<file path="src/rtl/shift_arbiter.sv">
// shift_arbiter: two requesters share one 32-bit logical right shifter.
// Each requester has a valid/ready handshake. There is one registered result
// slot, tagged with the ID of the requester that issued the operation.
// Default build: fixed priority to r0, with a starvation bound for r1.
// Define SHIFT_ARB_RR_EN to build a strict round-robin arbiter instead.

// 5-stage logarithmic barrel shifter (logical right, zero fill)
module right_shifter (
  input  logic [31:0] operand,
  input  logic [4:0]  shamt,
  output logic [31:0] result
);
  logic [5:0][31:0] stg;

  assign stg[0] = operand;
  for (genvar i = 0; i < 5; i++) begin : g_stage
    assign stg[i+1] = shamt[i] ? (stg[i] >> (1 << i)) : stg[i];
  end
  assign result = stg[5];
endmodule

module shift_arbiter #(
  parameter int STARVE_LIMIT = 4,
  parameter int CNT_W        = 16
) (
  input  logic             clock,
  input  logic             resetn,
  input  logic             r0_valid,
  output logic             r0_ready,
  input  logic [31:0]      r0_operand,
  input  logic [4:0]       r0_shamt,
  input  logic             r1_valid,
  output logic             r1_ready,
  input  logic [31:0]      r1_operand,
  input  logic [4:0]       r1_shamt,
  output logic             res_valid,
  input  logic             res_ready,
  output logic [31:0]      res_data,
  output logic             res_id,
  output logic             busy,
  output logic [CNT_W-1:0] op_count
);
  typedef enum logic {IDLE, HOLD} state_t;
  typedef struct packed {
    logic [31:0] operand;
    logic [4:0]  shamt;
  } req_t;

  if (STARVE_LIMIT < 1 || STARVE_LIMIT > 255) begin : g_limit_chk
    $error("STARVE_LIMIT must be in 1..255");
  end

  state_t      state, state_nxt;
  logic        can_accept;
  logic        gnt_r1;     // 1: grant points at r1, 0: at r0
  logic        acc0, acc1, acc;
  req_t        req_sel;
  logic [31:0] shift_out;

  // Slot is free when empty, or when it is being drained this cycle
  assign can_accept = (state == IDLE) || res_ready;

`ifdef SHIFT_ARB_RR_EN
  logic last_grant;

  // With both requesters valid, the grant alternates away from the last winner
  always_comb begin
    gnt_r1 = 1'b0;
    if (r1_valid && !r0_valid)     gnt_r1 = 1'b1;
    else if (r1_valid && r0_valid) gnt_r1 = ~last_grant;
  end

  // Remember the last winner; the reset value 1 makes the first contended grant go to r0
  always_ff @(posedge clock or negedge resetn)
    if (!resetn)  last_grant <= 1'b1;
    else if (acc) last_grant <= acc1;
`else
  localparam int SW = $clog2(STARVE_LIMIT + 1);
  localparam logic [SW-1:0] LIMIT = SW'(STARVE_LIMIT);
  logic [SW-1:0] starve_cnt;

  // r0 wins contention unless r1 has been stalled for LIMIT cycles
  always_comb begin
    gnt_r1 = 1'b0;
    if (r1_valid && !r0_valid)     gnt_r1 = 1'b1;
    else if (r1_valid && r0_valid) gnt_r1 = (starve_cnt == LIMIT);
  end

  // Count the cycles r1 waits; the count saturates and clears on r1 accept or when r1 drops valid
  always_ff @(posedge clock or negedge resetn)
    if (!resetn)                   starve_cnt <= '0;
    else if (!r1_valid || acc1)    starve_cnt <= '0;
    else if (starve_cnt != LIMIT)  starve_cnt <= starve_cnt + 1'b1;
`endif

  assign r0_ready = can_accept && r0_valid && !gnt_r1;
  assign r1_ready = can_accept && r1_valid &&  gnt_r1;
  assign acc0     = r0_valid && r0_ready;
  assign acc1     = r1_valid && r1_ready;
  assign acc      = acc0 || acc1;

  assign req_sel  = gnt_r1 ? req_t'{r1_operand, r1_shamt} : req_t'{r0_operand, r0_shamt};

  right_shifter u_shift (
    .operand (req_sel.operand),
    .shamt   (req_sel.shamt),
    .result  (shift_out)
  );

  // State register
  always_ff @(posedge clock or negedge resetn)
    if (!resetn) state <= IDLE;
    else         state <= state_nxt;

  // Next state: an accept fills the slot, and a drain with no accept empties it
  always_comb begin
    state_nxt = state;
    unique case (state)
      IDLE: if (acc) state_nxt = HOLD;
      HOLD: if (res_ready && !acc) state_nxt = IDLE;
      default: state_nxt = IDLE;
    endcase
  end

  // Result slot and accept counter; these update only on an accept
  always_ff @(posedge clock or negedge resetn)
    if (!resetn) begin
      res_data <= '0;
      res_id   <= 1'b0;
      op_count <= '0;
    end else if (acc) begin
      res_data <= shift_out;
      res_id   <= acc1;
      op_count <= op_count + 1'b1;
    end

  assign res_valid = (state == HOLD);
  assign busy      = res_valid;
endmodule

</file>
<file path="config.mk">
export PLATFORM = asap7
export DESIGN_NAME = shift_arbiter
export DESIGN_NICKNAME = d
export VERILOG_FILES = /design/src/rtl/shift_arbiter.sv
export SDC_FILE = /design/constraint.sdc
export NUM_CORES = 1
export LEC_CHECK = 0
export BUFFER_PORTS_ARGS = -buffer_cell BUFx2_ASAP7_75t_R
export CORE_MARGIN = 0.75
export CORE_UTILIZATION = 50
export CORNER = WC
export DETAILED_ROUTE_END_ITERATION = 10
export PLACE_DENSITY_LB_ADDON = 0.25
export SYNTH_ARGS = -nofsm -noshare
export SYNTH_HDL_FRONTEND = slang
export SYNTH_SLANG_ARGS = --single-unit
</file>
<file path="constraint.sdc">
# times in ps, capacitances in fF
create_clock -name clock -period 560 [get_ports clock]
set_input_delay 56 -clock clock [delete_from_list [all_inputs] [get_ports clock]]
set_output_delay 56 -clock clock [all_outputs]
set_load 0.5 [all_outputs]
</file>
Word-level counts from Yosys, hierarchy flattened
Cells that the tools add are included.
W data, S select, Z words.

word-level totals
  bits in writable memories = 0
  output and inout bits = 53
  memories = 0
  bits in latches = 0
  register bits after elaboration = 53
  bits of input ports = 79
  bits in read-only memories = 0

cells by class
  multiplexer cells = 13
  multiply operators = 0
  div/mod/pow operators = 0
  reduce and logical (&&, ||, !) cells = 17
  shift-type cells = 0
  add/subtract/negate cells = 2
  order comparisons = 0
  equality and inequality tests = 2
  bitwise operators = 1

operators with widths
  kind                     count
  $mux W32                 5
  $mux W37                 1
  $add A16 B1 Y16 const B  1
  $logic_and A1 B1 Y1      9
  $mux W3                  2
  $logic_not A1 Y1         4
  $mux W1                  4
  $add A3 B1 Y3 const B    1
  $eq A3 B3 Y1 const B     1
  $logic_or A1 B1 Y1       3
  $ne A3 B3 Y1 const B     1
  $pmux W1 S2              1
  $reduce_bool A2 Y1       1
  $not A1 Y1               1

Depth between registers and ports, before layout
Gate-level depths: netlist of run 1.

  depth in word-level cells = 11
  mapped depth = 13
  mapped depth without buffers = 8

By module
From an unflattened synthesis of run 1, not the netlist that was laid out.

unflattened totals
  cells, all modules = 601
  area, all modules = 71.763 µm²

by module, submodules not included
  module         area each (µm²)  times used  cells an instance
  shift_arbiter  42.472           1           318
  right_shifter  29.291           1           283

Worst setup path before layout of run 1
OpenSTA, ideal clock, no wires.

  path type = register -> register
  start point = register starve_cnt[0]
  end point = register res_data[1]
  setup slack = -22.9 ps
  required time = 525.5 ps
  buffers on the path = 3
  period minus slack after synthesis = 582.9 ps
  arrival time = 548.4 ps
  stages on the path, launching flop included = 11
  path through = DFFASRHQNx1 -> AND2x2 -> AO32x1 -> BUFx3 -> BUFx3 -> OAI22x1 -> BUFx3 -> AND3x1 -> NOR2x1 -> AOI221x1 -> AO211x2

between the ends
  word-level cells in the longest chain between the ends = 9

RTL lines
  element                 line  RTL
  start, declared         80    logic [SW-1:0] starve_cnt;
  start signal, assigned  93    else if (starve_cnt != LIMIT) starve_cnt <= starve_cnt + 1'b1;
  $eq A3 B3 Y1 (*)        86    else if (r1_valid && r0_valid) gnt_r1 = (starve_cnt == LIMIT);
  $mux W1 (*)             86
  $mux W1 (*)             85    if (r1_valid && !r0_valid) gnt_r1 = 1'b1;
  $mux W37                102   assign req_sel = gnt_r1 ? req_t'{r1_operand, r1_shamt} : req_t'{r0_operand, r0_shamt};
  $mux W32 (5 in series)  17    assign stg[i+1] = shamt[i] ? (stg[i] >> (1 << i)) : stg[i];
  end signal, assigned    132   res_data <= shift_out;
  end, declared           38    output logic [31:0] res_data,

Every way passes the cells marked *; elsewhere a longest branch is shown, timed or not.
A chain may end at the register's enable or synchronous reset.

Final worst setup path of run 1
  start point = register starve_cnt[0]
  end point = register res_data[7]

The elaborated chain is that of the path after synthesis.

==> results of run 1 <==
==> metal layers <==
metal	share of wire [%]	GRT usage, %	up-vias
M6	0	0	0
M4	10	2.65	60
M3	49	23.1	489
M2	38	27.4	3601
M5	2.3	2.25	0
M1	-	-	2624
M7	0	0	-
==> flip-flops by register name (all words and copies together) (netlist names) <==
register	count
res_data	32
busy	1
res_id	1
starve_cnt	3
op_count	16
==> repair_timing <==
item	CTS	global route
pin swaps	0	13
hold buffers	0	0
setup endpoints to repair	18	24
cloned	0	1
gates resized for setup	4	15
setup buffers	4	14
==> cell type report <==
cell class              instances  area, sq um
flip-flops and latches         53         20.1
clock buffers                   5        0.510
multi-input cells             456         47.9
well taps                      88         2.57
fillers                       783         50.0
tie cells                      53         2.32
inverters                      68         2.97
repair buffers                226         17.5
clock inverters                 3        0.525
==> power groups by stage <==
stage,Clock (mW),Sequential [mW],Combinational [mW]
6_report,0.0466,0.109,0.183
5_1_grt,0.0489,0.111,0.191
4_1_cts,0.0466,0.109,0.178
3_5_place_dp,0,0.112,0.177
3_3_place_gp,0,0.111,0.175
2_1_floorplan,0,0.110,0.124
==> worst max path at each step <==
stage                             end           from
after floorplan           res_data[2]  starve_cnt[0]
after global placement    res_data[6]  starve_cnt[0]
after detailed placement  res_data[3]  starve_cnt[0]
after CTS                 res_data[3]  starve_cnt[2]
after global routing      res_data[5]  starve_cnt[0]
final                     res_data[7]  starve_cnt[0]
==> synth_stat cells, types with 4 or more instances <==
master	number
BUFx3	8
DFFASRHQNx1	53
OR2x2	35
AND2x2	93
NAND2x1	20
OAI21x1	13
AO221x1	11
AO22x1	9
AOI21x1	12
NOR2x1	7
OR3x1	34
OA21x2	25
AO21x1	80
INVx1	68
XNOR2x2	11
AND3x1	19
AO222x2	9
AOI211x1	5
BUFx2	39
OA211x2	24
AO211x2	4
AO32x1	12
OAI22x1	10
==> worst max-delay path, delay by kind of cell, from the launching register on <==
| family | cells | cell delay, ps |
|---|---|---|
| simple gates | 3 | 113 |
| flops | 1 | 103 |
| buf+inv | 2 | 77 |
| compound gates | 5 | 267 |
==> cells by family (layout without fill, tap and decap cells) <==
family	Yosys count	count (layout)	synth area share, %
simple gates	221	221	26.6
compound gates	223	223	34.8
xor+xnor	12	12	2.59
buf+inv	116	302	8.93
flops	53	53	27.0
other cells	1	53	0.0589
==> stage by stage <==
stage | setup WS, ps | power [mW] | setup TNS, ps | hold slack (ps) | util (%)
2_1_floorplan | -5.40 | 0.234 | -9.66 | 27.8 | -
3_3_place_gp | -7.34 | 0.286 | -36.3 | 83.4 | 63.2
3_5_place_dp | -21.9 | 0.288 | -180 | 84.1 | 63.2
4_1_cts | -0.544 | 0.334 | -0.544 | 5.41 | 64.2
5_1_grt | -16.3 | 0.351 | -135 | 5.28 | 65.4
6_report | -7.99 | 0.339 | -28.8 | 2.67 | 65.4
==> summary.md, run 1 <==
| Metric | Value |
|---|---|
| Unrepaired setup endpoints after global routing | true |
| First-pass GRT wire length | 2890 um |
| Final worst setup slack | -7.99 ps |
| Vias post-DR | 6774 |
| Total track usage | 11.4% |
| Worst Tran Pin Value | 227 ps |
| Post-DR vias/cell | 7.12 |
| Core box area | 144 sq um |
| ANT nets after route | 0 |
| Switching fraction of total power | 36.6% |
| Slowest CP cell | DFFASRHQNx1 |
| M3 WL | 910 um |
| Remaining global-route overflow | 0 |
| Die area | 187 sq um |
| Post-route DRC | 0 |
| H-tree depth | 2 |
| Port buffer count | 131 |
| Critical path class | reg -> reg |
| Combinational Power Share | 54.0% |
| Switching Power | 0.124 mW |
| Post-synthesis cell type count | 36 |
| Int Pwr | 0.214 mW |
| M2 WL | 700 um |
| Peak supply drop | 1260 uV |
| Reg2reg end | res_data[7] |
| Final setup violation count | 6 |
| Critical Path Start Type | flop |
| Worst EP required | 643 ps |
| Clock latency on the worst-skew pair | 88 ps |
| Pin count of the biggest net entering global routing | 34 |
| FF+latch count, synth | 53 |
| Fin crit period | 568 ps |
| YS warnings | 1 |
| Commonest non-fill, non-tap cell in the layout | BUFx2 |
| Top cell type's share of synthesized area | 27.0% |
| CTS Buffer Depth | 2 |
| CP max FO | 7 |
| Die width | 13.7 um |
| DR WL/cell | 1.94 um |
| Commonest non-fill, non-tap cells in the layout | 197 x BUFx2, 90 x AND2x2, 80 x AO21x1 |
| Pre-antenna DRT Iters | 3 |
| Die Span Y | 13.7 um |
| GP Congestion | 0.603 |
| Failing checks | negative setup slack |
| Layout cell share with drive strength beyond 1 | 51.6% |
| Pwr Density | 3590 nW/um^2 |
| Hold Crit Class | in -> async |
| Post-DP HPWL | 1530 um |
| Max Freq | 1760 MHz |
| Post-route cell area | 94.4 sq um |
| Largest area contributor in the netlist | DFFASRHQNx1 |
| Clk sinks | 53 |
| Ys async rst share | 100% |
| WL M4 | 190 um |
| DP Cell Count | 925 |
| Run status | complete, but fails checks |
| Maxcap violations | 0 |
| Clock power share | 13.8% |
| Reg-to-reg critical path startpoint | starve_cnt[0] |
| ANT cells | 0 |
| Dpl cell area | 91.2 sq um |
| Fin crit share | 101% |
| Register share of total power | 32.3% |
| Number of global-route vias before repair | 6113 |
| Critical path's largest stage delay | 103 ps |
| Rows | 44 |
| Mapped Avg Cell Area | 0.119 sq um |
| Top area cells in the synthesized netlist | DFFASRHQNx1 27%, AND2x2 11%, AO21x1 9.4% |
| Final-stage net count | 942 |
| Mapped Cells | 626 |
| Num CTS Buffers | 5 |
| Non-Filler Instances | 952 |
| Clock Skew | 7.56 ps |
| Area Overhead vs Synth | 27.0% |
| CP Cell Sequence | AND2x2 -> AO32x2 -> BUFx6f -> OA22x2 -> BUFx6f -> AND3x1 -> OR3x1 -> OA21x2 -> AO222x2 -> AO221x1 |
| Synthesized cell area | 74.3 sq um |
| I/O pin count | 132 |
| DRT iter0 DRCs | 171 |
| Routed wire length | 1840 um |
| Register area share after synthesis | 27.0% |
| Ys flop type | DFFASRHQNx1 |
| Max-Slew Margin vs Limit | 29.1% |
| Initial Utilization | 51.5% |
| Arrival @ worst endpoint | 651 ps |
| Most Frequent Cell on Critical Path | BUFx6f |
| Worst-case reg-to-reg path depth | 10 |
| Final hold viol count | 0 |
| Max-slew violation total from the final report | 0 |
| Setup crit end kind | flop |
| Leak | 989 nW |
| CTS tree | done |
| CTS root buf | BUFx4 |
| R2r setup slk | -8 ps |
| Worst-path clk slew | 49 ps |
No activity file was read; power rests on OpenSTA's default activity.
==> inputs of run 2 (changes only) <==
--- a/config.mk
+++ b/config.mk
@@ -6,7 +6,6 @@
 export NUM_CORES = 1
 export LEC_CHECK = 0
 export BUFFER_PORTS_ARGS = -buffer_cell BUFx2_ASAP7_75t_R
-export CORE_MARGIN = 0.75
 export CORE_UTILIZATION = 50
 export CORNER = WC
 export DETAILED_ROUTE_END_ITERATION = 10
==> run 2 against run 1 <==
Compared with the run above: the run still ends with negative setup slack unresolved; clock skew increased by 1.0 ps; via count decreased by 0.66%; highest routed layer unchanged; register-to-register slack improved by 3 ps; first-iteration DRC count increased by 20%; die area increased by 7.4%; sequential share of layout area decreased by 0.14 points; critical endpoint is now res_data[2]; worst setup slack improved by 3.2 ps; power increased by 0.77%; cell area increased by 0.65%; non-clock buffer count decreased by 11; combinational power about the same; final cell count decreased by 1.1%.
==> summary.md, run 2 (synthesis results as in run 1) <==
| Metric | Value |
|---|---|
| Die area | 201 sq um |
| ANT cells | 0 |
| Core box area | 144 sq um |
| Pre-antenna DRT Iters | 4 |
| Rows | 44 |
| DR WL/cell | 2.03 um |
| Tot Pwr | 0.341 mW |
| Maxcap violations | 0 |
| Fillers | 822 |
| H-tree depth | 2 |
| Total track usage | 11.3% |
| Critical path class | reg -> reg |
| Number of flip-flops under the largest register name | 32 |
| Failing checks | negative setup slack |
| Remaining global-route overflow | 0 |
| Critical Path Start Type | flop |
| DRT iter0 DRCs | 205 |
| Post-DR vias/cell | 7.14 |
| Reg-to-reg critical path startpoint | starve_cnt[2] |
| Worst-case reg-to-reg path depth | 8 |
| Post-DP HPWL | 1560 um |
| Run status | complete, but fails checks |
| Clock latency on the worst-skew pair | 89 ps |
| CP max FO | 19 |
| Area Overhead vs Synth | 27.8% |
| Largest regs | res_data: 32 flops, op_count: 16 flops, starve_cnt: 3 flops |
| Crit path from | starve_cnt[2] |
| Clock Skew | 8.57 ps |
| Pwr Density | 3590 nW/um^2 |
| Reg2reg end | res_data[2] |
| Vias post-DR | 6729 |
| Commonest non-fill, non-tap cell in the layout | BUFx2 |
| Multi-input gate area | 48.5 sq um |
| Crit-path leading delay family | compound AO/OA/AOI/OAI gates |
| Max-slew violation total from the final report | 0 |
| Number of global-route vias before repair | 6155 |
| Max-Slew Margin vs Limit | 24.3% |
| GP Congestion | 0.610 |
| Final setup violation count | 4 |
| Final hold viol count | 0 |
| WP buf/inv | 1 |
| I/O pin count | 132 |
| Num CTS Buffers | 5 |
| Setup tns final | -9.25 ps |
| CTS Buffer Depth | 2 |
| Final worst setup slack | -4.82 ps |
| CP Cell Sequence | BUFx2 -> OA31x2 -> OR2x4 -> OA211x2 -> OA21x2 -> AO22x1 -> OR2x2 -> AO222x2 |
| Unrepaired setup endpoints after global routing | true |
| R2r setup slk | -5 ps |
| Reg area | 20.1 sq um |
| Layout cell share with drive strength beyond 1 | 51.8% |
| Final-stage net count | 932 |
| Arrival @ worst endpoint | 649 ps |
| Final core utilization | 65.8% |
| Setup crit end kind | flop |
| Peak supply drop | 1190 uV |
| CTS root buf | BUFx4 |
| Fin crit share | 101% |
| Critical path's largest stage delay | 110 ps |
| Post-route DRC | 0 |
| Routed wire length | 1910 um |
| Worst-path clk slew | 49 ps |
| Die Span Y | 14.2 um |
| Hold Crit Class | in -> async |
| Port buffer count | 131 |
| Fin crit period | 565 ps |
| Die width | 14.2 um |
| Biggest register | res_data |
| Clk sinks | 53 |
| First-pass GRT wire length | 2940 um |
| Pin count of the biggest net entering global routing | 38 |
| ANT nets after route | 0 |
| Initial Utilization | 51.5% |
| Commonest non-fill, non-tap cells in the layout | 180 x BUFx2, 89 x AND2x2, 79 x AO21x1 |
| Worst Tran Pin Value | 242 ps |
| Max Freq | 1770 MHz |
| Slowest CP cell | DFFASRHQNx1 |
| Leak | 1010 nW |
| Worst EP required | 645 ps |
| CTS tree | done |
run 2: worst max-delay path by stage:
stage,end,cells past startpoint
2_1_floorplan,res_data[2],10
3_3_place_gp,res_data[3],9
3_5_place_dp,res_data[3],10
4_1_cts,res_data[5],11
5_1_grt,res_data[8],11
6_report,res_data[2],8
run 2: layer usage:
metal | wire length, um | vias to the layer above | track usage [%]
M7 | 0 | - | 0
M6 | 0 | 0 | 0
M5 | 67 | 0 | 2.49
M4 | 234 | 65 | 3.17
M3 | 927 | 512 | 22.8
M2 | 682 | 3544 | 26.5
M1 | - | 2608 | -
run 2: layout make-up:
class	count	area share (%)
Multi-Input combinational cell	457	51.1
Sequential cell	53	21.2
Timing Repair Buffer	215	18.4
Inverter	68	3.15
Tap cell	88	2.70
Tie cell	53	2.44
Clock inverter	3	0.553
Clock buffer	5	0.537
run 2: where the power goes:
group | switching [mW] | total (mW) | internal (mW)
Clock | 0.0310 | 0.0467 | 0.0157
Combinational | 0.0824 | 0.185 | 0.102
Sequential | 0.0122 | 0.110 | 0.0972
Total | 0.126 | 0.341 | 0.215
run 2: stage by stage:
stage	cell area, sq um	hold WS [ps]	std cells	setup slack [ps]
finish	95.0	6.20	942	-4.82
global route	95.0	11.2	942	-11.4
CTS	92.6	9.87	926	0.312
detailed placement	90.6	83.4	913	-6.39
global placement	90.6	83.5	913	1.79
floorplan	76.8	27.8	678	-5.40
run 2: repair_timing:
action / in CTS / in global routing
pin swaps: 2 / 25
cloned: 1 / 4
hold buffers: 0 / 0
endpoints found under the setup margin: 15 / 23
setup buffers: 4 / 12
gates resized for setup: 14 / 28
==> inputs of run 3 (changes only) <==
--- a/config.mk
+++ b/config.mk
@@ -10,6 +10,7 @@
 export CORNER = WC
 export DETAILED_ROUTE_END_ITERATION = 10
 export PLACE_DENSITY_LB_ADDON = 0.25
+export REMOVE_ABC_BUFFERS = 1
 export SYNTH_ARGS = -nofsm -noshare
 export SYNTH_HDL_FRONTEND = slang
 export SYNTH_SLANG_ARGS = --single-unit
==> run 3 against run 2 <==
Compared with the run above: the flow still finishes with violations (negative setup slack); count of clock-buffer cells in the layout stayed put; critical path depth is 1 higher; non-clock buffer count up 13; sequential share of layout area did not move; worst setup slack worse by 1.5 ps; clock skew decreased by 2.6 ps; register-to-register slack about the same; utilization is the same; global-route usage is 0.35 points higher; sequential power about the same; critical path type unchanged.
==> summary.md, run 3 (synthesis results as in run 1) <==
| Metric | Value |
|---|---|
| Non-Filler Instances | 955 |
| Unrepaired setup endpoints after global routing | true |
| Leak | 1010 nW |
| Final hold viol count | 0 |
| M3 Track Usage GR | 24.4% |
| Critical Path Start Type | flop |
| Die width | 14.2 um |
| Critical path class | reg -> reg |
| ANT cells | 0 |
| Reg area | 20.1 sq um |
| Register share of total power | 32.0% |
| Fin crit share | 101% |
| Multi-input gate area | 48.0 sq um |
| Commonest non-fill, non-tap cells in the layout | 196 x BUFx2, 93 x AND2x2, 80 x AO21x1 |
| CTS Buffer Depth | 2 |
| Fin crit period | 566 ps |
| Die area | 201 sq um |
| M4 Resource Use GR | 3.09% |
| Hold buffers post-CTS | 0 |
| Pwr Density | 3590 nW/um^2 |
| Switching Power | 0.125 mW |
| Clock Skew | 5.96 ps |
| Clock power share | 13.7% |
| Pre-CTS setup slack | -11.3 ps |
| Post-DP HPWL | 1570 um |
| Combinational Power Share | 54.3% |
| Worst-path clk slew | 48 ps |
| GR peak layer | M2 |
| Hold Crit Class | in -> async |
| GP Congestion | 0.613 |
| GR Layer Usage M2 | 26.0% |
| Fillers | 821 |
| Num CTS Buffers | 5 |
| Rows | 44 |
| Arrival @ worst endpoint | 651 ps |
| First-pass GRT wire length | 3060 um |
| Initial Utilization | 51.5% |
| Die Span Y | 14.2 um |
| DRT iter0 DRCs | 164 |
| Setup crit end kind | flop |
| Peak supply drop | 1510 uV |
| Clock latency on the worst-skew pair | 87 ps |
| DR WL/cell | 2.00 um |
| Maxcap violations | 0 |
| ANT nets after route | 0 |
| Total track usage | 11.6% |
| DP Cell Count | 926 |
| Worst EP required | 644 ps |
| Layout cell share with drive strength beyond 1 | 51.9% |
| Clk sinks | 53 |
| Post-route DRC | 0 |
| Pre-antenna DRT Iters | 4 |
| Biggest register | res_data |
| Largest regs | res_data: 32 flops, op_count: 16 flops, starve_cnt: 3 flops |
| Max-Slew Margin vs Limit | 20.6% |
| Final worst setup slack | -6.32 ps |
| Max-slew violation total from the final report | 0 |
| Core box area | 144 sq um |
| I/O pin count | 132 |
| Switching fraction of total power | 36.6% |
| Routed wire length | 1910 um |
| Int Pwr | 0.215 mW |
| Final-stage net count | 945 |
| H-tree depth | 2 |
| Worst Tran Pin Value | 254 ps |
| Run status | complete, but fails checks |
| Pin count of the biggest net entering global routing | 39 |
| Area Overhead vs Synth | 27.8% |
| CP max FO | 7 |
| Failing checks | negative setup slack |
| Max Freq | 1770 MHz |
| Number of global-route vias before repair | 6463 |
| CTS root buf | BUFx4 |
| Commonest non-fill, non-tap cell in the layout | BUFx2 |
| Post-DR vias/cell | 7.25 |
| Vias post-DR | 6926 |
| Number of flip-flops under the largest register name | 32 |
| CTS tree | done |
| Port buffer count | 131 |
| Final setup violation count | 7 |
| Remaining global-route overflow | 0 |
## run 3: changes by cell type in the layout (fill, tap and decap cells not counted), sizes merged
cell	before	now
AND2	93	94
AO32	13	12
BUF	220	233
## run 3: critical path, cell delays in order (launching register included)
cell,delay (ps)
DFFASRHQNx1,108
AND2x2,41
AO32x2,70
BUFx6f,38
OA22x2,48
BUFx6f,36
AO21x1,41
OA222x2,52
AO222x2,67
AO222x2,61
## run 3: power groups by stage
stage	Sequential [mW]	Clock, mW	Combinational (mW)
6_report	0.109	0.0468	0.185
5_1_grt	0.111	0.0496	0.194
2_1_floorplan	0.110	0	0.118
4_1_cts	0.109	0.0475	0.182
3_5_place_dp	0.112	0	0.179
3_3_place_gp	0.111	0	0.176
## run 3: layout make-up
type	instances	area share [%]
clock buffer	5	0.537
multi-input combinational	457	50.5
clock inverter	3	0.553
tap	88	2.70
inverter	68	3.13
tie	53	2.44
sequential	53	21.2
timing repair buffer	228	19.0
## run 3: through the flow
stage | total power [mW] | hold WS (ps) | TNS (ps) | area [sq um] | utilization [%]
floorplan | 0.228 | 27.8 | -8171 | 72.9 | -
global placement | 0.287 | 83.7 | -10.4 | 91.6 | 63.5
detailed placement | 0.290 | 82.2 | -58.8 | 91.6 | 63.5
CTS | 0.339 | 12.4 | -21.8 | 93.9 | 65.1
global route | 0.355 | 10.5 | -126 | 95.0 | 65.8
finish | 0.341 | 9.73 | -20.3 | 95.0 | 65.8
## run 3: final timing paths
path	slack, ps	depth (start not counted)	start	to
setup / recovery	-6	9	starve_cnt[0]	res_data[2]
hold / removal	10	1	resetn	res_data[4]
setup reg to reg	-6	9	starve_cnt[0]	res_data[2]
hold reg to reg	82	1	res_data[27]	res_data[27]
max in group asynchronous	390	2	resetn	res_data[11]
min in group clock	15	2	r0_valid	busy
## run 3: what timing repair did
item / in CTS / in global routing
gates cloned: 2 / 0
pin swaps: 10 / 9
gates resized for setup: 8 / 9
setup endpoints to repair: 17 / 22
setup buffers: 9 / 10
## run 3: metal layers
metal / routed length [um] / up-vias
M7: 0 / -
M6: 0 / 0
M5: 71 / 0
M4: 202 / 85
M3: 942 / 477
M2: 690 / 3733
M1: - / 2631
